`src/rtl/dcache_port_arbiter_pkg.sv`:
```
// Shared types for the dcache port arbiter: FSM states, CACOP op codes and the
// layout of the latched request.
package dcache_port_arbiter_pkg;

  typedef enum logic [2:0] {
    StIdle   = 3'd0,
    StPipeRd = 3'd1,
    StPipeWr = 3'd2,
    StCacop  = 3'd3,
    StDrain  = 3'd4,
    StResp   = 3'd5
  } dpa_state_e;

  typedef enum logic [1:0] {
    CacopIdxInit = 2'd0,
    CacopIdxInv  = 2'd1,
    CacopHitInv  = 2'd2,
    CacopRsvd    = 2'd3
  } cacop_type_e;

  // Address is shared between the pipe access and the CACOP target.
  typedef struct packed {
    logic [31:0] addr;
    logic [31:0] wdata;
    logic [3:0]  wstrb;
    cacop_type_e cacop_type;
  } dpa_req_t;

  function automatic logic [3:0] store_mask(input logic is_write, input logic [3:0] wstrb);
    return is_write ? wstrb : 4'b0000;
  endfunction

endpackage

```
`src/rtl/dcache_port_arbiter_req_hold.sv`:
```
// Enable-loaded holding register for the granted request; keeps dc_* stable
// until the dcache handshakes.
module dcache_port_arbiter_req_hold
  import dcache_port_arbiter_pkg::*;
(
  input  logic     clk,
  input  logic     aresetn,
  input  logic     load,
  input  dpa_req_t d,
  output dpa_req_t q
);

  always_ff @(posedge clk or negedge aresetn) begin
    if (!aresetn) begin
      q <= '0;
    end else if (load) begin
      q <= d;
    end
  end

endmodule

```
`src/rtl/dcache_port_arbiter.sv`:
```
// Arbitrates the single dcache port between EX1 loads/stores and the CACOP engine,
// with starvation protection for the pipe and flush draining.
module dcache_port_arbiter
  import dcache_port_arbiter_pkg::*;
#(
  parameter int unsigned STARVE_MAX = 4,
  parameter int unsigned CNT_W      = 3
) (
  input  logic        clk,
  input  logic        aresetn,
  input  logic        flush,
  input  logic        pipe_rvalid,
  input  logic        pipe_wvalid,
  input  logic [31:0] pipe_addr,
  input  logic [31:0] pipe_wdata,
  input  logic [3:0]  pipe_wstrb,
  input  logic        pipe_atom,
  output logic        pipe_done,
  output logic [31:0] pipe_rdata,
  output logic        mem_stall,
  input  logic        cacop_en,
  input  logic [1:0]  cacop_type,
  input  logic [31:0] cacop_vaddr,
  output logic        cacop_done,
  output logic        dc_rvalid,
  output logic        dc_wvalid,
  output logic        dc_op,
  output logic [31:0] dc_addr,
  output logic [31:0] dc_wdata,
  output logic [3:0]  dc_wstrb,
  output logic        dc_atom,
  input  logic        dc_rready,
  input  logic [31:0] dc_rdata,
  input  logic        dc_wready,
  output logic        dc_cacop_en,
  output logic [1:0]  dc_cacop_type,
  output logic [31:0] dc_cacop_vaddr,
  input  logic        dc_cacop_done
);

  localparam logic [CNT_W-1:0] StarveLim = CNT_W'(STARVE_MAX);

  dpa_state_e        state_q, state_d;
  logic [CNT_W-1:0]  cnt_q, cnt_d;
  logic              owner_pipe_q, owner_pipe_d;
  logic              flushed_q, flushed_d;
  logic              atom_q, atom_d;
  logic [31:0]       rdata_q, rdata_d;
  logic              hold_load;
  dpa_req_t          hold_d, hold_q;
  logic              pipe_req;

  // A request arriving together with a flush belongs to a squashed instruction.
  assign pipe_req = (pipe_rvalid | pipe_wvalid) & ~flush;

  always_comb begin
    state_d      = state_q;
    cnt_d        = cnt_q;
    owner_pipe_d = owner_pipe_q;
    flushed_d    = flushed_q;
    atom_d       = atom_q;
    rdata_d      = rdata_q;
    hold_load    = 1'b0;
    hold_d       = '0;
    pipe_done    = 1'b0;
    cacop_done   = 1'b0;

    unique case (state_q)
      StIdle: begin
        if (cacop_en && (!pipe_req || (cnt_q < StarveLim))) begin
          state_d           = StCacop;
          owner_pipe_d      = 1'b0;
          atom_d            = 1'b0;
          hold_load         = 1'b1;
          hold_d.addr       = cacop_vaddr;
          hold_d.cacop_type = cacop_type_e'(cacop_type);
          if (pipe_req) cnt_d = cnt_q + CNT_W'(1);
        end else if (pipe_req) begin
          state_d      = pipe_wvalid ? StPipeWr : StPipeRd;
          owner_pipe_d = 1'b1;
          flushed_d    = 1'b0;
          atom_d       = pipe_atom;
          hold_load    = 1'b1;
          hold_d.addr  = pipe_addr;
          hold_d.wdata = pipe_wvalid ? pipe_wdata : 32'd0;
          hold_d.wstrb = store_mask(pipe_wvalid, pipe_wstrb);
          cnt_d        = '0;
        end
      end
      StPipeRd: begin
        if (flush) flushed_d = 1'b1;
        if (dc_rready) begin
          if (flushed_q || flush) begin
            state_d = StDrain;
          end else begin
            rdata_d = dc_rdata;
            state_d = StResp;
          end
        end
      end
      StPipeWr: begin
        if (flush) flushed_d = 1'b1;
        if (dc_wready) state_d = (flushed_q || flush) ? StDrain : StResp;
      end
      StCacop: begin
        if (dc_cacop_done) state_d = StResp;
      end
      StDrain: state_d = StIdle;
      StResp: begin
        state_d = StIdle;
        if (owner_pipe_q) pipe_done = ~flush;
        else              cacop_done = 1'b1;
      end
      default: state_d = StIdle;
    endcase
  end

  always_ff @(posedge clk or negedge aresetn) begin
    if (!aresetn) begin
      state_q      <= StIdle;
      cnt_q        <= '0;
      owner_pipe_q <= 1'b0;
      flushed_q    <= 1'b0;
      atom_q       <= 1'b0;
      rdata_q      <= '0;
    end else begin
      state_q      <= state_d;
      cnt_q        <= cnt_d;
      owner_pipe_q <= owner_pipe_d;
      flushed_q    <= flushed_d;
      atom_q       <= atom_d;
      rdata_q      <= rdata_d;
    end
  end

  dcache_port_arbiter_req_hold u_req_hold (
    .clk     (clk),
    .aresetn (aresetn),
    .load    (hold_load),
    .d       (hold_d),
    .q       (hold_q)
  );

  assign dc_rvalid      = (state_q == StPipeRd);
  assign dc_wvalid      = (state_q == StPipeWr);
  assign dc_cacop_en    = (state_q == StCacop);
  assign dc_op          = dc_wvalid;
  assign dc_addr        = hold_q.addr;
  assign dc_wdata       = hold_q.wdata;
  assign dc_wstrb       = dc_wvalid ? hold_q.wstrb : 4'b0000;
  assign dc_atom        = atom_q & (dc_rvalid | dc_wvalid);
  assign dc_cacop_type  = hold_q.cacop_type;
  assign dc_cacop_vaddr = hold_q.addr;
  assign pipe_rdata     = rdata_q;
  assign mem_stall      = (pipe_rvalid | pipe_wvalid) & ~pipe_done;

  // Simultaneous load and store from EX1 is illegal; the store wins above.
  ap_single_pipe_req: assert property (@(posedge clk) disable iff (!aresetn)
    !(pipe_rvalid && pipe_wvalid));

endmodule

```
`config.mk`:
```
export PLATFORM = asap7
export DESIGN_NAME = dcache_port_arbiter
export DESIGN_NICKNAME = d
export VERILOG_FILES = /design/src/rtl/dcache_port_arbiter_pkg.sv /design/src/rtl/dcache_port_arbiter_req_hold.sv /design/src/rtl/dcache_port_arbiter.sv
export SDC_FILE = /design/constraint.sdc
export NUM_CORES = 1
export LEC_CHECK = 0
export ABC_AREA = 1
export BUFFER_PORTS_ARGS = -buffer_cell BUFx2_ASAP7_75t_R
export CAP_MARGIN = 20
export CORE_MARGIN = 1
export CORE_UTILIZATION = 51
export CORNER = TC
export CTS_CLUSTER_SIZE = 25
export DETAILED_ROUTE_END_ITERATION = 7
export PLACE_DENSITY = 0.83
export SYNTH_ARGS = -nofsm -noshare
export SYNTH_HDL_FRONTEND = slang
export SYNTH_SLANG_ARGS = --single-unit
```
`constraint.sdc`:
```
# times in ps, capacitances in fF
create_clock -name clk -period 293 [get_ports clk]
set_input_delay 58.6 -clock clk [delete_from_list [all_inputs] [get_ports clk]]
set_output_delay 58.6 -clock clk [all_outputs]
set_load 2 [all_outputs]
```
# Yosys cells after proc, flatten, opt, wreduce, memory -nomap -nowiden
# Cells that the tools add are included.
# classes
add_sub_neg,1
order_cmp,1
eq_ne,11
n_mux,34
bitwise,8
n_reduce_logical,13
# op_table
operator,count
$mux W70,1
$mux W68,1
$mux W32,2
$mux W36,1
$mux W3,8
$mux W1,15
$pmux W3 S4,1
$mux W4,2
$ne A2 B1 Y1 const B,4
$reduce_and A4 Y1,2
$eq A3 B2 Y1 const B,2
$mux W2,2
$ne A2 B2 Y1 const B,2
$reduce_and A2 Y1,2
$reduce_bool A2 Y1,2
$add A3 B1 Y3 const B,1
$and A1 B1 Y1,3
$eq A3 B1 Y1 const B,1
$eq A3 B3 Y1 const B,1
$logic_not A3 Y1,1
$lt A3 B3 Y1 const B,1
$ne A3 B3 Y1 const B,1
$not A1 Y1,3
$reduce_and A3 Y1,1
other kinds (6),8
# word_totals
ff_bits,111
input_bits,144
out_inout_bits,142
wordCells,78

# Longest topological paths before layout
# Gate-level depths: netlist of the first run.
# depth
ltp_word,7
depth_mapped,9
ltp_nobuf,6

# Modules after synthesis
# A second synthesis of the first run with hierarchy kept.
# unflattened
cells_unflattened,686
hier_area_um2,91.606
# modules_own_cells
module,n_inst,cells_each,area_each_um2,seq_area_each_um2
dcache_port_arbiter_req_hold,1,297,46.875,26.536
dcache_port_arbiter,1,389,44.731,15.542

# Least setup slack after synthesis of the first run
# No wires, ideal clock.
# synth_timing
path_type,register to output
start,reg state_q[2]
end,out dc_wvalid
arrival_time_ps,202.2
required_ps,234.4
setup_slack_ps,32.2
stages_incl_launch_ff,7
n_path_buf,2
cell_sequence,DFFASRHQNx1 -> BUFx3 -> INVx2 -> NOR2x1 -> NAND2x1 -> INVx1 -> BUFx2
# synth_between
elab_chain_cells,1
# synth_lines
element,line_no,source
from (decl),dcache_port_arbiter.sv:43,"dpa_state_e state_q, state_d;"
from (signal assigned),dcache_port_arbiter.sv:120,state_q <= StIdle;
from (signal assigned),dcache_port_arbiter.sv:127,state_q <= state_d;
$eq A3 B2 Y1,dcache_port_arbiter.sv:145,assign dc_wvalid = (state_q == StPipeWr);
to (decl),dcache_port_arbiter.sv:26,"output logic dc_wvalid,"
# Every way passes these cells.

# Final worst setup path of the first run
# layout_timing
start,reg state_q[1]
end,out dc_wstrb[1]
# layout_between
elab_chain_cells,2
# layout_lines
element,line_no,source
$eq A3 B2 Y1,dcache_port_arbiter.sv:145,
$mux W4,dcache_port_arbiter.sv:150,assign dc_wstrb = dc_wvalid ? hold_q.wstrb : 4'b0000;
to (decl),dcache_port_arbiter.sv:30,"output logic [3:0] dc_wstrb,"
# Every way passes these cells.

==> metrics.log, run 1 <==
[metrics] result of the run: complete, but fails checks
[metrics] violations in the final reports: hold timing, setup timing
[metrics] Crit-path slowest cell: DFFASRHQNx1
[metrics] number of H-tree branching levels: 3
[metrics] final HPWL from detailed placement: 1.49 mm
[metrics] latest clock arrival within the worst-skew pair: 68 ps
[metrics] library cell occupying the most area in the post-synthesis netlist: DFFASRHQNx1
[metrics] most frequent cell after synthesis: INVx1
[metrics] switching portion of total power: 0.430
[metrics] fmax: 3.13 GHz
[metrics] synth warn: 1
[metrics] Max Slew Vio Count: 0
[metrics] area growth from synthesis to layout: 34.9%
[metrics] Hold Vio Cnt, Final: 2
[metrics] peak supply drop: 4.88 mV
[metrics] total iterations of the first detailed-routing run: 3
[metrics] Post-Route Skew: 4.66 ps
[metrics] number of distinct library cells after synthesis: 32
[metrics] core area: 176 µm²
[metrics] Cell Area, Synth: 91.3 µm²
[metrics] antenna diode count: 0
[metrics] sequential area share after synthesis: 0.461
[metrics] share of total power in the clock network: 0.102
[metrics] maxcap violations: 0
[metrics] count of endpoints failing setup in the final report: 10
[metrics] reg-to-reg slack, setup: 6 ps
[metrics] Relative slew margins: 0.335
[metrics] design area: 123 µm²
[metrics] die area: 236 µm²
[metrics] maximum buffer depth of the clock tree: 2
[metrics] Crit path required time: 234 ps
[metrics] critical register-to-register path startpoint: state_q[1]
[metrics] placed cell areas: 111 µm²
[metrics] pwr/cell area: 18900 mW/mm²
[metrics] worst slack, placed: 2.71 ps
[metrics] Synth Flop Type: DFFASRHQNx1
[metrics] die extent in x: 15.4 µm
[metrics] largest net degree at the start of global routing: 74
[metrics] starting density of the core: 0.517
[metrics] detailed-route via count: 6831
[metrics] final instance count without filler cells: 1203
[metrics] layout cell share with drive strength beyond 1: 0.409
[metrics] Worst Reg2Reg Path Length in Cells: 8
[metrics] GPL Wtd Cong: 0.566
[metrics] number of buffer cells added on primary ports: 285
[metrics] Site Rows: 49
[metrics] critical path type: flip-flop to output port
[metrics] routed wire length: 2.03 mm
[metrics] ordered cell list for the critical path: NOR2x1 > NAND2x1 > BUFx6f > NOR2x2 > BUFx6f
[metrics] Largest stage delay, worst path: 77 ps
[metrics] global route total overflow: 0
[metrics] CTS Root Buffer Type: BUFx4
[metrics] RSZ-0062 raised after global routing: true
[metrics] number of routed nets with antenna violations: 0
[metrics] Syn Area/Cell: 0.131 µm²
[metrics] Area contributors post-synth: DFFASRHQNx1 (46%), NAND2x1 (9.8%), BUFx2 (8.4%), INVx1 (6.9%), OAI21x1 (5.6%)
[metrics] flop and latch count out of synthesis: 111
[metrics] net switching power figure: 1.00 mW
[metrics] Chip Height: 15.4 µm
[metrics] CP endpoint kind: output port
[metrics] Post-Place Cells: 1080
[metrics] vias per inst: 5.68
[metrics] CTS tree: built
[metrics] fraction of the cycle the final worst path needs: 1.09
[metrics] Comb power frac: 0.558
[metrics] worst min-delay path class: primary input to async pin
[metrics] number of global-route vias before repair: 6546
[metrics] top cells by instance count after synthesis: INVx1 (143), DFFASRHQNx1 (111), BUFx2 (105)
[metrics] reg-to-reg critical path endpoint: u_req_hold.q[19]
[metrics] type of origin of the critical path: flip-flop
[metrics] setup slack after layout: -26.4 ps
[metrics] Final Core Density: 0.698
[metrics] setup TNS: -201 ps
[metrics] Most Frequent Cell on Critical Path: BUFx6f
[metrics] number of ports placed on the die boundary: 286
[metrics] share of async-settable or async-resettable flops after synthesis: 1.00
[metrics] Tot GR Track Use: 0.101
[metrics] Gate Count Post-Synth: 697
[metrics] Yosys top cell area share: 0.461
[metrics] crit path time final: 319 ps
[metrics] wire length per cell after detailed routing: 1.69 µm
[metrics] Internal Power: 1.33 mW
[metrics] leakage power figure: 89.1 nW
[metrics] fillers: 902
[metrics] total clock buffers created by CTS: 9
[metrics] worst hold slack after final layout: -2.96 ps
[metrics] Num Clock Sinks: 111
[metrics] Seq pwr share: 0.340
[metrics] worst path arrival time: 261 ps
[metrics] DRC violation count after routing: 0
[metrics] transition time of the tightest slew-check pin: 213 ps
[metrics] nets@finish: 1244
[metrics] maximum fanout encountered on the critical timing path: 6
[metrics] wire length of the first global-routing pass: 3.02 mm
[metrics] final total power: 2.33 mW
[metrics] DRC violation total after the first TritonRoute iteration: 121
[metrics] Worst-path clk slew: 34 ps
-- power groups by stage --
stage / registers, mW / clock network (mW) / logic, mW
2_1_floorplan: 0.792 / 0 / 1.00
3_3_place_gp: 0.808 / 0 / 1.17
3_5_place_dp: 0.813 / 0 / 1.18
4_1_cts: 0.793 / 0.244 / 1.26
5_1_grt: 0.806 / 0.255 / 1.37
6_report: 0.793 / 0.238 / 1.30
-- placed cells by master, fill, tap and decap left out, types with 2 or more instances in the layout --
cell,netlist,routed
INVx3,1,2
BUFx3,7,30
INVx1,143,142
AOI22x1,13,13
AND2x4,1,2
OAI21x1,44,44
AO22x1,2,2
TIEHIx1,1,111
DFFASRHQNx1,111,111
NOR2x2,3,7
OR3x1,3,3
AO21x1,37,37
BUFx4f,2,2
NAND3x1,4,2
NOR3x1,2,2
INVx4,1,3
AOI21x1,40,40
BUFx4,0,9
INVx2,2,2
NOR2x1,45,41
BUFx2,105,360
NAND2x2,4,5
CKINVDCx5p33,0,3
NAND3x2,0,2
BUFx6f,11,16
NAND2x1,102,101
-- area by class of cell --
class,instances,area (µm²),area share
Tie cell,111,4.86,0.0394
Clock inverter,7,1.59,0.0129
Tap cell,98,2.86,0.0232
Timing Repair Buffer,411,32.2,0.261
Sequential cell,111,42.1,0.342
Clock buffer,9,0.919,0.00746
Multi-Input combinational cell,309,32.1,0.261
Inverter,147,6.58,0.0534
-- repair_timing --
action	CTS	global route
resized for setup	28	13
hold buffers	38	49
cloned	0	1
hold endpoints to repair	38	47
pin swaps	6	5
setup buffers	13	6
setup endpoints to repair	16	77
-- how the worst max path moves through the flow --
| stage | endpoint | cells after the start | slack [ps] | startpoint |
|---|---|---|---|---|
| after floorplan | dc_wvalid | 6 | 32 | state_q[2] |
| after global routing | dc_wstrb[1] | 6 | -36 | state_q[2] |
| final | dc_wstrb[1] | 5 | -26 | state_q[1] |
| after global placement | u_req_hold.q[50] | 6 | 8 | state_q[0] |
| after CTS | dc_atom | 5 | -30 | state_q[1] |
| after detailed placement | u_req_hold.q[69] | 6 | 3 | state_q[0] |
-- logic make-up after synthesis --
group           share of synthesized area
flops                               0.461
xor+xnor                          0.00176
compound gates                      0.171
other cells                      0.000479
buf+inv                             0.194
simple gates                        0.172
-- critical path, delay by kind of cell, from the launching register on --
family        cells  cell delay [ps]
simple gates      3               65
buf+inv           2               49
flops             1               77
-- state kept, by name (all words and copies together), names as in the netlist --
| name | flops |
|---|---|
| owner_pipe_q | 1 |
| pipe_rdata | 32 |
| state_q | 3 |
| flushed_q | 1 |
| u_req_hold.q | 70 |
| atom_q | 1 |
| cnt_q | 3 |
-- routing by layer --
metal	global-route usage	wire length [µm]	vias up	part of all wire
M1	-	-	2681	-
M2	0.208	617	3471	0.30
M3	0.194	974	498	0.48
M4	0.0377	253	181	0.12
M5	0.0597	185	0	0.091
M6	0	0	0	0
M7	0	0	-	0
No activity file was read; power rests on OpenSTA's default activity.
==> run 2: changes to the inputs <==
--- a/config.mk
+++ b/config.mk
@@ -13,7 +13,7 @@
 export CORNER = TC
 export CTS_CLUSTER_SIZE = 25
 export DETAILED_ROUTE_END_ITERATION = 7
-export PLACE_DENSITY = 0.83
+export PLACE_DENSITY = 0.81
 export SYNTH_ARGS = -nofsm -noshare
 export SYNTH_HDL_FRONTEND = slang
 export SYNTH_SLANG_ARGS = --single-unit
==> run 2 against run 1 <==
Effect of this change: hold slack better by 5.6 ps; critical endpoint is now mem_stall; sequential share of layout area down 0.23 points; maximum frequency up 4.0%; first-iteration DRC count up 36%; sequential cell count unchanged; cell area up 0.69%; clock power about the same; highest routed layer unchanged; power up 3.6%; via count up 0.16%; the flow finishes with violations (setup timing).
==> metrics.log, run 2 (synthesis results as in run 1) <==
[metrics] nets@finish: 1232
[metrics] RSZ-0062 raised after global routing: true
[metrics] total routed wire length on the M2 layer: 623 µm
[metrics] layout cell share with drive strength beyond 1: 0.404
[metrics] maxcap violations: 0
[metrics] Site Rows: 49
[metrics] worst path buffer plus inverter count: 3
[metrics] Worst Reg2Reg Path Length in Cells: 10
[metrics] max FFs per register: 70
[metrics] fmax: 3.26 GHz
[metrics] vias per inst: 5.74
[metrics] hold depth: 3
[metrics] beginning of the worst hold path: pipe_addr[3]
[metrics] DRC violation total after the first TritonRoute iteration: 165
[metrics] Hold Vio Cnt, Final: 0
[metrics] critical register-to-register path startpoint: state_q[1]
[metrics] count of endpoints failing setup in the final report: 10
[metrics] DRC violation count after routing: 0
[metrics] pwr/cell area: 19500 mW/mm²
[metrics] setup slack after layout: -14.0 ps
[metrics] worst path arrival time: 248 ps
[metrics] wire length of the first global-routing pass: 3.06 mm
[metrics] latest clock arrival within the worst-skew pair: 68 ps
[metrics] Largest stage delay, worst path: 71 ps
[metrics] routed wire length: 2.06 mm
[metrics] final total power: 2.42 mW
[metrics] CTS Root Buffer Type: BUFx4
[metrics] Crit path required time: 234 ps
[metrics] fillers: 905
[metrics] CTS tree: built
[metrics] Num Clock Sinks: 111
[metrics] total clock buffers created by CTS: 9
[metrics] most common cell after layout, fill and taps aside: BUFx2
[metrics] peak supply drop: 5.22 mV
[metrics] core area: 176 µm²
[metrics] Final Core Density: 0.703
[metrics] Seq. cell area: 42.1 µm²
[metrics] maximum buffer depth of the clock tree: 2
[metrics] ordered cell list for the critical path: INVx2 > BUFx6f > AND5x2 > NOR2x1 > BUFx3
[metrics] worst hold slack after final layout: 2.67 ps
[metrics] wire length per cell after detailed routing: 1.73 µm
[metrics] violations in the final reports: setup timing
[metrics] M4 Routed Length: 253 µm
[metrics] transition time of the tightest slew-check pin: 132 ps
[metrics] number of buffer cells added on primary ports: 285
[metrics] Tot GR Track Use: 0.101
[metrics] Chip Height: 15.4 µm
[metrics] result of the run: complete, but fails checks
[metrics] reg-to-reg critical path endpoint: u_req_hold.q[50]
[metrics] number of global-route vias before repair: 6545
[metrics] Max Slew Vio Count: 0
[metrics] number of routed nets with antenna violations: 0
[metrics] GPL Wtd Cong: 0.579
[metrics] number of H-tree branching levels: 3
[metrics] CP endpoint kind: output port
[metrics] Crit-path slowest cell: DFFASRHQNx1
[metrics] Relative slew margins: 0.587
[metrics] commonest non-fill, non-tap cells in the layout: BUFx2 (340), INVx1 (142), DFFASRHQNx1 (111), TIEHIx1 (111), NAND2x1 (97)
[metrics] reg-to-reg slack, setup: 0.5 ps
[metrics] area growth from synthesis to layout: 35.8%
[metrics] cell type group with the largest total delay on the critical path: flip-flops
[metrics] starting density of the core: 0.517
[metrics] type of origin of the critical path: flip-flop
[metrics] detailed-route via count: 6842
[metrics] area of combinational cells with multiple inputs: 32.3 µm²
[metrics] maximum fanout encountered on the critical timing path: 2
[metrics] Hold Path End: u_req_hold.q[41]
[metrics] global route total overflow: 0
[metrics] critical path type: flip-flop to output port
[metrics] M3 wire length: 977 µm
[metrics] Worst-path clk slew: 35 ps
[metrics] die area: 236 µm²
[metrics] total iterations of the first detailed-routing run: 3
[metrics] largest net degree at the start of global routing: 41
[metrics] register bank with the most flops: u_req_hold.q
[metrics] Post-Route Skew: 5.03 ps
[metrics] final HPWL from detailed placement: 1.53 mm
[metrics] crit path time final: 307 ps
[metrics] setup TNS: -98.2 ps
[metrics] antenna diode count: 0
[metrics] fraction of the cycle the final worst path needs: 1.05
[metrics] number of ports placed on the die boundary: 286
[metrics] worst min-delay path class: primary input to flip-flop
[metrics] leakage power figure: 92.4 nW
[metrics] die extent in x: 15.4 µm
[run 2: cell type report]
class,instances,area share
clock buffer,9,0.00741
clock inverter,7,0.0113
inverter,147,0.0531
multi-input combinational,309,0.261
sequential,111,0.339
tap,98,0.0230
tie,111,0.0392
timing repair buffer,399,0.266
[run 2: stage by stage]
| stage | instances | worst slack (ps) | cell area (µm²) |
|---|---|---|---|
| after global routing | 1191 | -23.6 | 124 |
| after CTS | 1128 | -16.1 | 117 |
| final | 1191 | -14.0 | 124 |
| after global placement | 1078 | 13.1 | 111 |
| after detailed placement | 1078 | 10.8 | 111 |
| after floorplan | 807 | 32.2 | 96.1 |
[run 2: report_power, final]
| group | internal (mW) | switching (mW) |
|---|---|---|
| sequential | 0.679 | 0.110 |
| clock | 0.0731 | 0.167 |
| combinational | 0.641 | 0.746 |
| total | 1.39 | 1.02 |
[run 2: worst max path at each step]
stage,to,startpoint,slack (ps),depth (start not counted)
6_report,mem_stall,state_q[2],-14,5
5_1_grt,cacop_done,state_q[2],-24,5
4_1_cts,mem_stall,state_q[2],-16,5
3_5_place_dp,pipe_rdata[7],state_q[0],11,7
3_3_place_gp,pipe_rdata[7],state_q[0],13,7
2_1_floorplan,dc_wvalid,state_q[2],32,6
[run 2: worst min-delay path, cell delays in order]
cell and delay (ps):
BUFx2 16, AOI21x1 10, NAND2x1 7
[run 2: per-layer routing]
layer	GRT usage	part of all wire	vias up
M7	0	0	-
M6	0	0	0
M5	0.0641	0.10	0
M4	0.0394	0.12	178
M3	0.194	0.47	524
M2	0.204	0.30	3482
M1	-	-	2658
[run 2: repair_timing]
| item | CTS | global route |
|---|---|---|
| gates resized for setup | 25 | 37 |
| pin swaps | 4 | 10 |
| setup buffers | 14 | 12 |
| setup endpoints to repair | 12 | 86 |
| hold buffers | 20 | 47 |
| cloned | 0 | 4 |
| hold endpoints to repair | 25 | 47 |
==> run 3: changes to the inputs <==
--- a/config.mk
+++ b/config.mk
@@ -13,7 +13,7 @@
 export CORNER = TC
 export CTS_CLUSTER_SIZE = 25
 export DETAILED_ROUTE_END_ITERATION = 7
-export PLACE_DENSITY = 0.81
+export PLACE_DENSITY = 0.88
 export SYNTH_ARGS = -nofsm -noshare
 export SYNTH_HDL_FRONTEND = slang
 export SYNTH_SLANG_ARGS = --single-unit
==> run 3 against run 2 <==
Effect of this change: the flow still finishes with violations (setup timing); hold slack gained 0.38 ps; sequential power up 0.5%; clock skew rose by 0.063 ps; routed wire length up 2.0%; sequential cell count unchanged; non-clock buffer count grew 3; core utilization down 1.2 points; cell area fell by 1.7%; largest power group unchanged; final cell count grew 0.25%.
==> metrics.log, run 3 (synthesis results as in run 1) <==
[metrics] result of the run: complete, but fails checks
[metrics] violations in the final reports: setup timing
[metrics] critical register-to-register path startpoint: state_q[2]
[metrics] setup TNS: -158 ps
[metrics] total clock buffers created by CTS: 9
[metrics] maxcap violations: 0
[metrics] latest clock arrival within the worst-skew pair: 68 ps
[metrics] critical path type: flip-flop to output port
[metrics] Hold Path End: u_req_hold.q[41]
[metrics] count of endpoints failing setup in the final report: 10
[metrics] DRC violation total after the first TritonRoute iteration: 148
[metrics] Worst Reg2Reg Path Length in Cells: 8
[metrics] register bank with the most flops: u_req_hold.q
[metrics] ordered cell list for the critical path: INVx2 > NOR2x2 > NAND2x2 > BUFx6f > NOR2x1 > BUFx3
[metrics] leakage power figure: 86.4 nW
[metrics] antenna diode count: 0
[metrics] die extent in x: 15.4 µm
[metrics] DRC violation count after routing: 0
[metrics] CTS Root Buffer Type: BUFx4
[metrics] pwr/cell area: 19000 mW/mm²
[metrics] hold depth: 3
[metrics] number of ports placed on the die boundary: 286
[metrics] number of global-route vias before repair: 6808
[metrics] Max Slew Vio Count: 0
[metrics] layout cell share with drive strength beyond 1: 0.401
[metrics] placed cell areas: 111 µm²
[metrics] detailed-route via count: 6937
[metrics] most common cell after layout, fill and taps aside: BUFx2
[metrics] crit path time final: 313 ps
[metrics] type of origin of the critical path: flip-flop
[metrics] starting density of the core: 0.517
[metrics] reg-to-reg slack, setup: 5 ps
[metrics] commonest non-fill, non-tap cells in the layout: BUFx2 (360), INVx1 (142), DFFASRHQNx1 (111), TIEHIx1 (111), NAND2x1 (101)
[metrics] Chip Height: 15.4 µm
[metrics] transition time of the tightest slew-check pin: 136 ps
[metrics] worst min-delay path class: primary input to flip-flop
[metrics] Post-Route Skew: 5.10 ps
[metrics] core area: 176 µm²
[metrics] peak supply drop: 5.38 mV
[metrics] die area: 236 µm²
[metrics] Hold Vio Cnt, Final: 0
[metrics] global route total overflow: 0
[metrics] Worst-path clk slew: 36 ps
[metrics] design area: 122 µm²
[metrics] nets@finish: 1235
[metrics] routed wire length: 2.10 mm
[metrics] maximum buffer depth of the clock tree: 2
[metrics] Largest stage delay, worst path: 73 ps
[metrics] GPL Wtd Cong: 0.577
[metrics] CP endpoint kind: output port
[metrics] CTS tree: built
[metrics] number of buffer cells added on primary ports: 285
[metrics] Num Clock Sinks: 111
[metrics] total routed wire length on the M2 layer: 604 µm
[metrics] largest net degree at the start of global routing: 41
[metrics] Site Rows: 49
[metrics] Crit path required time: 234 ps
[metrics] reg-to-reg critical path endpoint: u_req_hold.q[33]
[metrics] max FFs per register: 70
[metrics] final total power: 2.32 mW
[metrics] maximum fanout encountered on the critical timing path: 6
[metrics] setup slack after layout: -20.0 ps
[metrics] fraction of the cycle the final worst path needs: 1.07
[metrics] Crit-path slowest cell: DFFASRHQNx1
[metrics] total iterations of the first detailed-routing run: 3
[metrics] RSZ-0062 raised after global routing: true
[metrics] area growth from synthesis to layout: 33.5%
[metrics] worst hold slack after final layout: 3.05 ps
[metrics] Tot GR Track Use: 0.106
[metrics] number of routed nets with antenna violations: 0
[metrics] worst path arrival time: 254 ps
[metrics] vias per inst: 5.81
[metrics] final HPWL from detailed placement: 1.58 mm
[metrics] M3 wire length: 1.03 mm
[metrics] wire length of the first global-routing pass: 3.18 mm
[metrics] Relative slew margins: 0.576
[metrics] fmax: 3.20 GHz
[metrics] M4 Routed Length: 241 µm
[metrics] beginning of the worst hold path: pipe_addr[3]
[metrics] number of H-tree branching levels: 3
[metrics] wire length per cell after detailed routing: 1.76 µm
[run 3: cell count changes in the layout (fill, tap and decap cells not counted), sizes merged]
cell     delta
BUF         +4
CKINVDC     +1
INV         -2
[run 3: layout make-up]
| cell class | instances | area [µm²] |
|---|---|---|
| repair buffers | 402 | 30.8 |
| clock buffers | 10 | 1.12 |
| multi-input cells | 309 | 32.0 |
| fillers | 857 | 54.6 |
| tie cells | 111 | 4.86 |
| flip-flops and latches | 111 | 42.1 |
| inverters | 147 | 6.55 |
| clock inverters | 6 | 1.62 |
| well taps | 98 | 2.86 |
[run 3: worst max path at each step]
stage,from,to,slack (ps),depth (start not counted)
after detailed placement,flush,u_req_hold.q[9],7,8
after global routing,state_q[1],dc_wstrb[2],-33,6
after CTS,state_q[1],dc_wstrb[2],-30,6
after floorplan,state_q[2],dc_wvalid,32,6
final,state_q[2],dc_wstrb[2],-20,6
after global placement,flush,u_req_hold.q[11],12,8
[run 3: worst max-delay path: cells and delay by family, from the launching register on]
family | cells | cell delay [ps]
DFF | 1 | 73
buffers and inverters | 3 | 67
and+or+nand+nor | 3 | 44
[run 3: routing by layer]
metal / track usage / vias to the layer above / share of wire
M7: 0 / - / 0
M6: 0 / 0 / 0
M5: 0.0687 / 2 / 0.11
M4: 0.0349 / 204 / 0.11
M3: 0.216 / 501 / 0.49
M2: 0.203 / 3566 / 0.29
M1: - / 2664 / -
[run 3: power by group]
group / internal (mW) / leakage (nW) / switching [mW]
registers: 0.679 / 18.5 / 0.115
clock network: 0.0893 / 2.47 / 0.177
logic: 0.546 / 65.4 / 0.715
[run 3: through the flow]
step	worst slack [ps]	cells	utilization
5_1_grt	-32.9	1194	0.691
3_5_place_dp	6.53	1082	0.629
6_report	-20.0	1194	0.691
2_1_floorplan	32.2	807	-
4_1_cts	-29.8	1163	0.674
3_3_place_gp	11.9	1082	0.629
[run 3: repair_timing]
item	in CTS	in global routing
pin swaps	2	4
setup buffers	7	2
endpoints found under the setup margin	12	23
gates cloned	0	0
endpoints found under the hold margin	63	29
gates resized for setup	10	12
hold buffers	58	29
